## src/rtl/fifo_pkg.sv

```systemverilog
// fifo_pkg: shared definitions for the FIFO read- and write-side controllers.
//   - w_state_t : write controller states (IDLE=0, WAIT_FULL=1, PUSH=2)
//   - r_state_t : read controller states (WAIT/EMPTY/POP)
//   - FIFO_DEEP / FIFO_DATA_W : default address width and data width
package fifo_pkg;

   localparam int unsigned FIFO_DEEP   = 8;
   localparam int unsigned FIFO_DATA_W = 8;

   typedef enum logic [1:0] {
      W_IDLE      = 2'd0,
      W_WAIT_FULL = 2'd1,
      W_PUSH      = 2'd2
   } w_state_t;

   typedef enum logic [1:0] {
      R_WAIT  = 2'd0,
      R_EMPTY = 2'd1,
      R_POP   = 2'd2
   } r_state_t;

endpackage

```

## src/rtl/fifo_ptr.sv

```systemverilog
// fifo_ptr: W-bit wrapping pointer shared by both FIFO controllers.
//   clk   : clock, rising edge
//   rst_n : synchronous active-low reset, clears the pointer to 0
//   inc   : advance the pointer by one (wraps 2^W-1 -> 0)
//   ptr   : current pointer value
module fifo_ptr #(
   parameter int unsigned W = 8
) (
   input  logic         clk,
   input  logic         rst_n,
   input  logic         inc,
   output logic [W-1:0] ptr
);

   always_ff @(posedge clk) begin
      if (!rst_n)
         ptr <= '0;
      else if (inc)
         ptr <= ptr + W'(1);
   end

endmodule

```

## src/rtl/fifo_w_ctrl.sv

```systemverilog
// fifo_w_ctrl: write-side FIFO controller. Accepts producer words over a
// valid/ready handshake into a one-word hold register and pushes them into
// the FIFO memory at a wrapping write address, stalling while Full is high.
//   clk     : clock, rising edge
//   rst_n   : synchronous active-low reset
//   en      : producer valid, din carries a word
//   din     : producer data
//   ready   : controller accepts din this cycle
//   Full    : FIFO full status
//   push    : memory write strobe, one word per asserted cycle
//   wdata   : memory write data (the hold register)
//   address : memory write address for the current push
module fifo_w_ctrl
   import fifo_pkg::*;
#(
   parameter int unsigned DEEP   = FIFO_DEEP,
   parameter int unsigned DATA_W = FIFO_DATA_W
) (
   input  logic              clk,
   input  logic              rst_n,
   input  logic              en,
   input  logic [DATA_W-1:0] din,
   output logic              ready,
   input  logic              Full,
   output logic              push,
   output logic [DATA_W-1:0] wdata,
   output logic [DEEP-1:0]   address
);

   w_state_t          state;
   logic [DATA_W-1:0] hold;

   // push/ready are Mealy on Full so a word can move every cycle; gating with
   // rst_n keeps both low for the whole time reset is asserted.
   always_comb begin
      push  = rst_n && (state == W_PUSH) && !Full;
      ready = rst_n && ((state == W_IDLE) || ((state == W_PUSH) && !Full));
   end

   assign wdata = hold;

   always_ff @(posedge clk) begin
      if (!rst_n) begin
         state <= W_IDLE;
         hold  <= '0;
      end else begin
         unique case (state)
            W_IDLE: begin
               if (en) begin
                  hold  <= din;
                  state <= Full ? W_WAIT_FULL : W_PUSH;
               end
            end
            W_WAIT_FULL: begin
               if (!Full)
                  state <= W_PUSH;
            end
            W_PUSH: begin
               if (Full)
                  state <= W_WAIT_FULL;
               else if (en)
                  hold <= din;   // held word leaves this edge, refill in place
               else
                  state <= W_IDLE;
            end
            default: state <= W_IDLE;
         endcase
      end
   end

   fifo_ptr #(
      .W(DEEP)
   ) u_ptr (
      .clk  (clk),
      .rst_n(rst_n),
      .inc  (push),
      .ptr  (address)
   );

endmodule

```

## config.mk

```make
export PLATFORM = ihp-sg13g2
export DESIGN_NAME = fifo_w_ctrl
export DESIGN_NICKNAME = d
export VERILOG_FILES = /design/src/rtl/fifo_pkg.sv /design/src/rtl/fifo_ptr.sv /design/src/rtl/fifo_w_ctrl.sv
export SDC_FILE = /design/constraint.sdc
export NUM_CORES = 1
export LEC_CHECK = 0
export ABC_AREA = 1
export BUFFER_PORTS_ARGS = -buffer_cell sg13g2_buf_2
export CAP_MARGIN = 20
export CORE_AREA = 20 20 83 86
export CTS_CLUSTER_SIZE = 6
export DETAILED_ROUTE_END_ITERATION = 8
export DIE_AREA = 0 0 103 106
export PLACE_DENSITY = 0.79
export SYNTH_ARGS = -nofsm -noshare
export SYNTH_HDL_FRONTEND = slang
export SYNTH_HIERARCHICAL = 1
export SYNTH_SLANG_ARGS = --single-unit
```

## constraint.sdc

```tcl
create_clock -name clk -period 1.44 [get_ports clk]
set_clock_uncertainty 0.15 [all_clocks]
set_input_delay 0.072 -clock clk [delete_from_list [all_inputs] [get_ports clk]]
set_output_delay 0.072 -clock clk [all_outputs]
set_load 0.1 [all_outputs]
```

==> flow_summary.ini, run 1 <==
[outcome]
status = finished, final reports clean

[routing]
vias = 861
firstDrtPassIters = 4
via_per_inst = 4.78
antenna_left = 0
drt-total-wl_mm = 3.53
drc = 0
post_drt_wl_per_cell_microns = 19.6
dr.first_iter.drc_count = 28

[placement]
dp.final_hpwl_mm = 2.59
place_ws_ns = 0.110
io_buffers = 29
place.gp.congestion = 0.513

[sta]
rsz0062_at_grt = true
slew_violations = 0
post-route-period-util_pct = 96.6
max_slew_margin_pct = 91.2
setup_viol = 0
fin_ws_ns = 0.0494
max_freq_mhz = 719
fin_setup_tns_ns = 0
tightest_slew_ns = 0.221
drv_fanout = 0
hold_violations = 0
final.min_clock_period_ns = 1.39

[power_and_ir_drop]
leakage_nw = 103
clock_power_share_pct = 18.5
cellPowerDensity_mw_per_mm2 = 463
p_sw_share_pct = 22.4
p_int_w = 0.000842
power_frac_comb_pct = 16.6
peakVddDrop_mv = 4.51
p_seq_share_pct = 65.0
power.switching_w = 0.000243

[floorplanning]
die_area_sq_mm = 0.0109
well_tap_count = 0
die_h_microns = 106
core_sq_mm = 0.00377
initial_core_util_pct = 43.2
ioPinCount = 30
dieWidth_microns = 103
row_count = 16

[clocking]
clk_latency_ns = 0.19
cts_sinks = 18
cts_buffers = 5
cts.path.max_buffers = 2
tritoncts = done
htree_levels = 2
path_clk_slew_ns = 0.06
root_buffer = buf_2

[synthesis]
syn_avg_cell_area_sq_um = 15.0
synthTopCellsByArea = dfrbpq_1 54%, nand3_1 6.1%, inv_1 6.0%, nand2_1 5.8%, nor2b_1 5.6%
synthTopCellsByCount = 18 x dfrbpq_1, 18 x inv_1, 13 x nand2_1
synth_top_area_cell = dfrbpq_1
yosysSeqAreaShare_pct = 54.1
synth_top_cell_area_share_pct = 54.1
syn_inst = 109
synth_seq_cells = 18
synth_cell_types = 20
syn_area_sq_mm = 0.00163
ys.flop_type = dfrbpq_1
yosysWarningCount = 4

[grt]
grt.total_usage_pct = 4.86
antenna_found_initial = 0
grt_max_degree = 9
grt_pass1_vias = 900
grt_pass1_wl_mm = 5.57
overflow = 0

[critical_path]
r2r_slack_ns = 0.15
crit_fanout = 4
worstPathRequired_ns = 1.38
r2r_start = state[1]
crit_end = u_ptr/ptr[7]
cp-start-kind = primary input
crit_start = Full
path_class = in2reg
r2r_cells = 9
endpoint_kind = flop
timing.rr.end = u_ptr/ptr[7]
critPathArrivalTime_ns = 1.33

[finish]
num_antenna_cells = 0
nets = 191
nFillCells = 206
syn_to_final_growth_pct = 43.6
drive_gt1_share_pct = 27.2

[job]
max_cap_viol_count = 0

[min_path]
hp-class = in2reg
## repair_timing
item / CTS / global route
hold buffers: 12 / 0
endpoints found under the setup margin: 0 / 3
endpoints found under the hold margin: 11 / 0
setup buffers: 0 / 3
resized for setup: 0 / 1
## power groups by stage
stage | registers [W] | clock network, W | logic, W
finish | 0.000705 | 0.000200 | 0.000180
global route | 0.000704 | 0.000239 | 0.000191
CTS | 0.000704 | 0.000209 | 0.000180
detailed placement | 0.000716 | 0 | 0.000160
global placement | 0.000716 | 0 | 0.000158
floorplan | 0.000778 | 0 | 0.0000588
## area by class of cell
class	instances	area, sq um	share of cell area, %
inverter	19	111	4.73
multi-input combinational	69	635	27.1
tie	18	131	5.58
clock buffer	6	52.6	2.25
timing repair buffer	48	517	22.1
clock inverter	2	10.9	0.465
sequential	18	885	37.8
## through the flow
stage / hold WS (ns) / instances / area (sq um) / total power, W / utilization, %
floorplan: -0.0180 / 125 / 1770 / 0.000837 / -
global placement: 0.0897 / 157 / 2050 / 0.000874 / 54.3
detailed placement: 0.102 / 157 / 2050 / 0.000876 / 54.3
CTS: 0.00538 / 177 / 2310 / 0.00109 / 61.2
global route: 0.0161 / 180 / 2340 / 0.00113 / 62.1
finish: 0.0173 / 180 / 2340 / 0.00108 / 62.1
## state kept, by name (all words and copies together) (netlist names)
register and count:
state 2, u_ptr/ptr 8, wdata 8
## cell families after synthesis
family,Yosys count,synth area share (%)
compound gates,2,1.11
other cells,2,0.890
flops,18,54.1
simple gates,67,36.7
buf+inv,20,7.23
## layout by cell type, fill, tap and decap left out, drive strengths merged
| cell type | n |
|---|---|
| nand4 | 1 |
| nor2b | 11 |
| nand3 | 11 |
| nor3 | 8 |
| buf | 42 |
| nand2 | 15 |
| a21oi | 1 |
| nand2b | 9 |
| nor4 | 2 |
| tiehi | 18 |
| dfrbpq | 18 |
| o21ai | 1 |
| nor2 | 10 |
| inv | 21 |
| dlygate4sd3 | 12 |
## how the worst min path moves through the flow
stage                      start        to  slack [ns]  cells after the start
final                     din[7]  wdata[7]        0.02                      5
after global routing      din[7]  wdata[7]        0.02                      5
after CTS                 din[7]  wdata[7]       0.005                      5
after detailed placement    Full  state[1]        0.10                      2
after global placement      Full  state[1]        0.09                      2
after floorplan             Full  state[1]       -0.02                      1
## critical path, stage by stage
cell and delay (ns):
dlygate4sd3_1 0.36, buf_2 0.10, nor4_2 0.16, nand3_1 0.10, buf_4 0.10, nor3_2 0.12, buf_1 0.10, nand4_1 0.11
nand2_1 0.07, nor2b_2 0.03
## per-layer routing
layer   up-vias  global-route usage (%)  routed length, microns  part of all wire (%)
Metal3        2                    7.70                    1520                    43
Metal4        0                       0                       2                 0.057
Metal2      382                    12.4                    2010                    57
Metal1      477                       -                       -                     -
Metal5        -                       0                       0                     0
No activity file was read; power rests on OpenSTA's default activity.
==> run 2, diff against run 1 <==
--- a/config.mk
+++ b/config.mk
@@ -13,6 +13,7 @@
 export DETAILED_ROUTE_END_ITERATION = 8
 export DIE_AREA = 0 0 103 106
 export PLACE_DENSITY = 0.79
+export SETUP_SLACK_MARGIN = 0.4
 export SYNTH_ARGS = -nofsm -noshare
 export SYNTH_HDL_FRONTEND = slang
 export SYNTH_HIERARCHICAL = 1
==> run 2 against run 1 <==
Sequential share of layout area is 3.7 points lower. Critical path type is now reg2reg. Worst setup slack gained 0.12 ns. Largest power group unchanged. Highest routed layer unchanged. Largest cell class unchanged. Power grew 1.7%. Core utilization grew 6.7 points. Maximum frequency is 9.2% higher. Worst hold slack lost 0.0015 ns.
==> flow_summary.ini, run 2 (synthesized netlist as in run 1, its figures left out) <==
[finish]
final_cell_mix = 40 x buf_2, 18 x tiehi, 17 x inv_1
syn_to_final_growth_pct = 59.1
drive_gt1_share_pct = 36.4
nets = 206
nFillCells = 182
num_antenna_cells = 0
layout.cells.non_filler = 195
fin_util_pct = 68.8
layout_commonest_cell = buf_2

[grt]
antenna_found_initial = 0
grt_pass1_wl_mm = 5.81
overflow = 0
grt_pass1_vias = 955
grt.total_usage_pct = 5.09
grt_max_degree = 9

[placement]
place.gp.congestion = 0.513
dp.final_hpwl_mm = 2.59
io_buffers = 29
placed_cells = 157

[job]
max_cap_viol_count = 0

[floorplanning]
dieWidth_microns = 103
row_count = 16
ioPinCount = 30
core_sq_mm = 0.00377
initial_core_util_pct = 43.2
die_area_sq_mm = 0.0109
die_h_microns = 106
well_tap_count = 0

[clocking]
cts_buffers = 5
tritoncts = done
path_clk_slew_ns = 0.06
clk_latency_ns = 0.19
cts.path.max_buffers = 2
htree_levels = 2
root_buffer = buf_2
cts_sinks = 18

[sta]
fin_setup_tns_ns = 0
hold_violations = 0
setup_viol = 0
whs_ns = 0.0158
drv_fanout = 0
final.min_clock_period_ns = 1.27
rsz0062_at_grt = true
slew_violations = 0
max_freq_mhz = 785
post-route-period-util_pct = 88.5
max_slew_margin_pct = 91.2
tightest_slew_ns = 0.220

[power_and_ir_drop]
clock_power_share_pct = 18.3
p_sw_share_pct = 22.6
p_seq_share_pct = 63.7
power_frac_comb_pct = 18.0
peakVddDrop_mv = 5.46
total_power_w = 0.00110
power.switching_w = 0.000249
leakage_nw = 94.0
cellPowerDensity_mw_per_mm2 = 425
p_int_w = 0.000854

[routing]
top_layer = Metal4
drt-total-wl_mm = 3.82
via_per_inst = 4.79
drc = 0
vias = 934
post_drt_wl_per_cell_microns = 19.6
firstDrtPassIters = 4
wl_metal2_mm = 2.23
wl_metal4_microns = 31
dr.first_iter.drc_count = 66
wl_metal3_mm = 1.56
antenna_left = 0

[critical_path]
path_class = reg2reg
path_cells = inv_2, nor4_2, nand3_1, buf_1, nor3_2, nand3_1, nand2b_2, nor2b_2
worst_path_most_repeated_cell = nand3_1
slowest_delay_ns = 0.20
endpoint_kind = flop
r2r_cells = 8
crit_fanout = 3
cp_slowest_cell = dfrbpq_2
worstPathRequired_ns = 1.37
cp-start-kind = flop
critPathArrivalTime_ns = 1.21

[outcome]
status = finished, final reports clean

[min_path]
hold_depth = 5
hp-class = in2reg
-- run 2: per-stage QoR --
step	instance area [sq um]	setup slack, ns
final	2590	0.166
after floorplan	1770	-0.528
after global placement	2050	0.223
after detailed placement	2050	0.110
after global routing	2590	0.0792
after CTS	2440	0.210
-- run 2: cell type report --
type	instances	area [sq um]	share of cell area, %
Sequential cell	18	885	34.1
Timing Repair Buffer	63	715	27.6
Multi-Input combinational cell	69	686	26.4
Tie cell	18	131	5.03
Inverter	19	114	4.41
Clock buffer	6	52.6	2.03
Clock inverter	2	10.9	0.420
-- run 2: layer usage --
layer	GRT usage [%]	vias up
Metal5	0	-
Metal4	0	0
Metal3	7.74	10
Metal2	13.5	417
Metal1	-	507
-- run 2: what timing repair did --
action,CTS,global route
endpoints found under the setup margin,9,17
hold buffers,11,0
setup buffers,12,7
hold endpoints to repair,11,0
pin swaps,7,5
gates cloned,0,0
gates resized for setup,11,18
-- run 2: worst max-delay path: cells and delay by family (launching register included) --
family                 cells  cell delay [ns]
buffers and inverters      2             0.13
AND/OR/NAND/NOR            6             0.68
flip-flops                 1             0.20
-- run 2: worst paths after layout --
check	startpoint	endpoint	slack [ns]
worst min-delay path	din[7]	wdata[7]	0.02
worst max-delay path	state[1]	u_ptr/ptr[7]	0.17
worst min register to register	u_ptr/ptr[2]	u_ptr/ptr[2]	0.18
worst max register to register	state[1]	u_ptr/ptr[7]	0.17
-- run 2: power groups by stage --
stage	registers (W)	clock network, W	logic (W)
6_report	0.000703	0.000202	0.000198
4_1_cts	0.000703	0.000209	0.000186
3_3_place_gp	0.000716	0	0.000158
2_1_floorplan	0.000778	0	0.0000588
5_1_grt	0.000702	0.000238	0.000210
3_5_place_dp	0.000716	0	0.000160
==> run 3, diff against run 2 <==
==> constraint.sdc (replaced) <==
create_clock -name clk -period 1.6 [get_ports clk]
set_clock_uncertainty 0.15 [all_clocks]
set_input_delay 0.08 -clock clk [delete_from_list [all_inputs] [get_ports clk]]
set_output_delay 0.08 -clock clk [all_outputs]
set_load 0.1 [all_outputs]
==> run 3 against run 2 <==
Design area is 2.9% lower. Wire length is 2.8% lower. Register-to-register slack better by 0.13 ns. Die area stayed put. First-iteration DRC count is 20% higher. Power is 11% lower.
==> flow_summary.ini, run 3 (synthesized netlist as in run 1, its figures left out) <==
[outcome]
status = finished, final reports clean

[floorplanning]
die_area_sq_mm = 0.0109
core_sq_mm = 0.00377
well_tap_count = 0
dieWidth_microns = 103
ioPinCount = 30
die_h_microns = 106
initial_core_util_pct = 43.2
row_count = 16

[sta]
tightest_slew_ns = 0.221
drv_fanout = 0
fin_setup_tns_ns = 0
whs_ns = 0.0466
final.min_clock_period_ns = 1.31
post-route-period-util_pct = 81.7
max_slew_margin_pct = 91.2
slew_violations = 0
max_freq_mhz = 765
rsz0062_at_grt = true
setup_viol = 0
hold_violations = 0
fin_ws_ns = 0.293

[grt]
grt_pass1_vias = 960
grt_max_degree = 9
antenna_found_initial = 0
overflow = 0
grt.total_usage_pct = 5.01
grt_pass1_wl_mm = 5.85

[finish]
syn_to_final_growth_pct = 54.4
layout.cells.non_filler = 191
num_antenna_cells = 0
nFillCells = 189
fin_util_pct = 66.7
nets = 202
drive_gt1_share_pct = 29.8
final_cell_mix = 35 x buf_2, 19 x inv_1, 18 x tiehi
layout_commonest_cell = buf_2

[min_path]
hp-class = in2reg

[clocking]
cts_buffers = 5
cts_sinks = 18
tritoncts = done
clk_latency_ns = 0.19
htree_levels = 2
path_clk_slew_ns = 0.06
cts.path.max_buffers = 2
root_buffer = buf_2

[routing]
post_drt_wl_per_cell_microns = 19.4
via_per_inst = 4.91
top_layer = Metal4
drt-total-wl_mm = 3.71
drc = 0
dr.first_iter.drc_count = 79
wl_metal4_microns = 117
wl_metal2_mm = 2.01
antenna_left = 0
vias = 938
wl_metal3_mm = 1.59
firstDrtPassIters = 4

[placement]
dp.final_hpwl_mm = 2.63
placed_cells = 156
io_buffers = 29
place_ws_ns = 0.223
place.gp.congestion = 0.512

[power_and_ir_drop]
clock_power_share_pct = 17.7
p_sw_share_pct = 22.1
power.switching_w = 0.000217
p_seq_share_pct = 64.6
cellPowerDensity_mw_per_mm2 = 390
peakVddDrop_mv = 2.05
power_frac_comb_pct = 17.7
leakage_nw = 95.8
p_int_w = 0.000765

[critical_path]
endpoint_kind = flop
path_class = reg2reg
worstPathRequired_ns = 1.52
crit_fanout = 3
cp-start-kind = flop
critPathArrivalTime_ns = 1.23

[job]
max_cap_viol_count = 0
==> run 3: changes by cell type in the layout (fill, tap and decap cells not counted), moves of 2 or more <==
cell	change
inv_1	+2
buf_8	-2
nor2b_1	+3
buf_2	-5
inv_2	-3
nor2b_2	-3
==> run 3: cell type report <==
type                            instances  area (sq um)  share of cell area (%)
Sequential cell                        18           885                    35.2
Multi-Input combinational cell         69           664                    26.4
Timing Repair Buffer                   59           660                    26.2
Tie cell                               18           131                    5.19
Inverter                               19           114                    4.54
Clock buffer                            6          52.6                    2.09
Clock inverter                          2          10.9                   0.432
==> run 3: through the flow <==
stage	cell area, sq um	power [W]
floorplan	1770	0.000753
global placement	2040	0.000786
detailed placement	2040	0.000789
CTS	2390	0.000981
global route	2520	0.00102
finish	2520	0.000983
==> run 3: final timing paths <==
check / startpoint / end / slack [ns] / cells past startpoint
max: state[1] / u_ptr/ptr[5] / 0.29 / 9
min: Full / wdata[1] / 0.05 / 5
max reg2reg: state[1] / u_ptr/ptr[5] / 0.29 / 9
min reg2reg: u_ptr/ptr[5] / u_ptr/ptr[5] / 0.19 / 2
==> run 3: power groups by stage <==
stage	clock (W)	sequential [W]	combinational (W)
floorplan	0	0.000700	0.0000529
global placement	0	0.000644	0.000142
detailed placement	0	0.000645	0.000144
CTS	0.000182	0.000634	0.000165
global route	0.000201	0.000634	0.000185
finish	0.000174	0.000634	0.000174
==> run 3: metal layers <==
| layer | GRT usage (%) | vias up |
|---|---|---|
| Metal1 | - | 499 |
| Metal4 | 0 | 0 |
| Metal5 | 0 | - |
| Metal2 | 13.5 | 417 |
| Metal3 | 7.44 | 22 |
==> run 3: worst max-delay path, cell delays in order (launching register included) <==
cell      delay [ns]
dfrbpq_2        0.21
inv_4           0.03
nor4_2          0.18
nand3_1         0.14
buf_2           0.11
nor2_2          0.08
nand2_2         0.08
nor2b_2         0.08
nor2_2          0.04
nor3_2          0.08
==> run 3: repair_timing <==
action / in CTS / in global routing
setup buffers: 8 / 6
endpoints found under the hold margin: 12 / 0
pin swaps: 6 / 6
setup endpoints to repair: 5 / 9
gates resized for setup: 3 / 12
hold buffers: 13 / 0
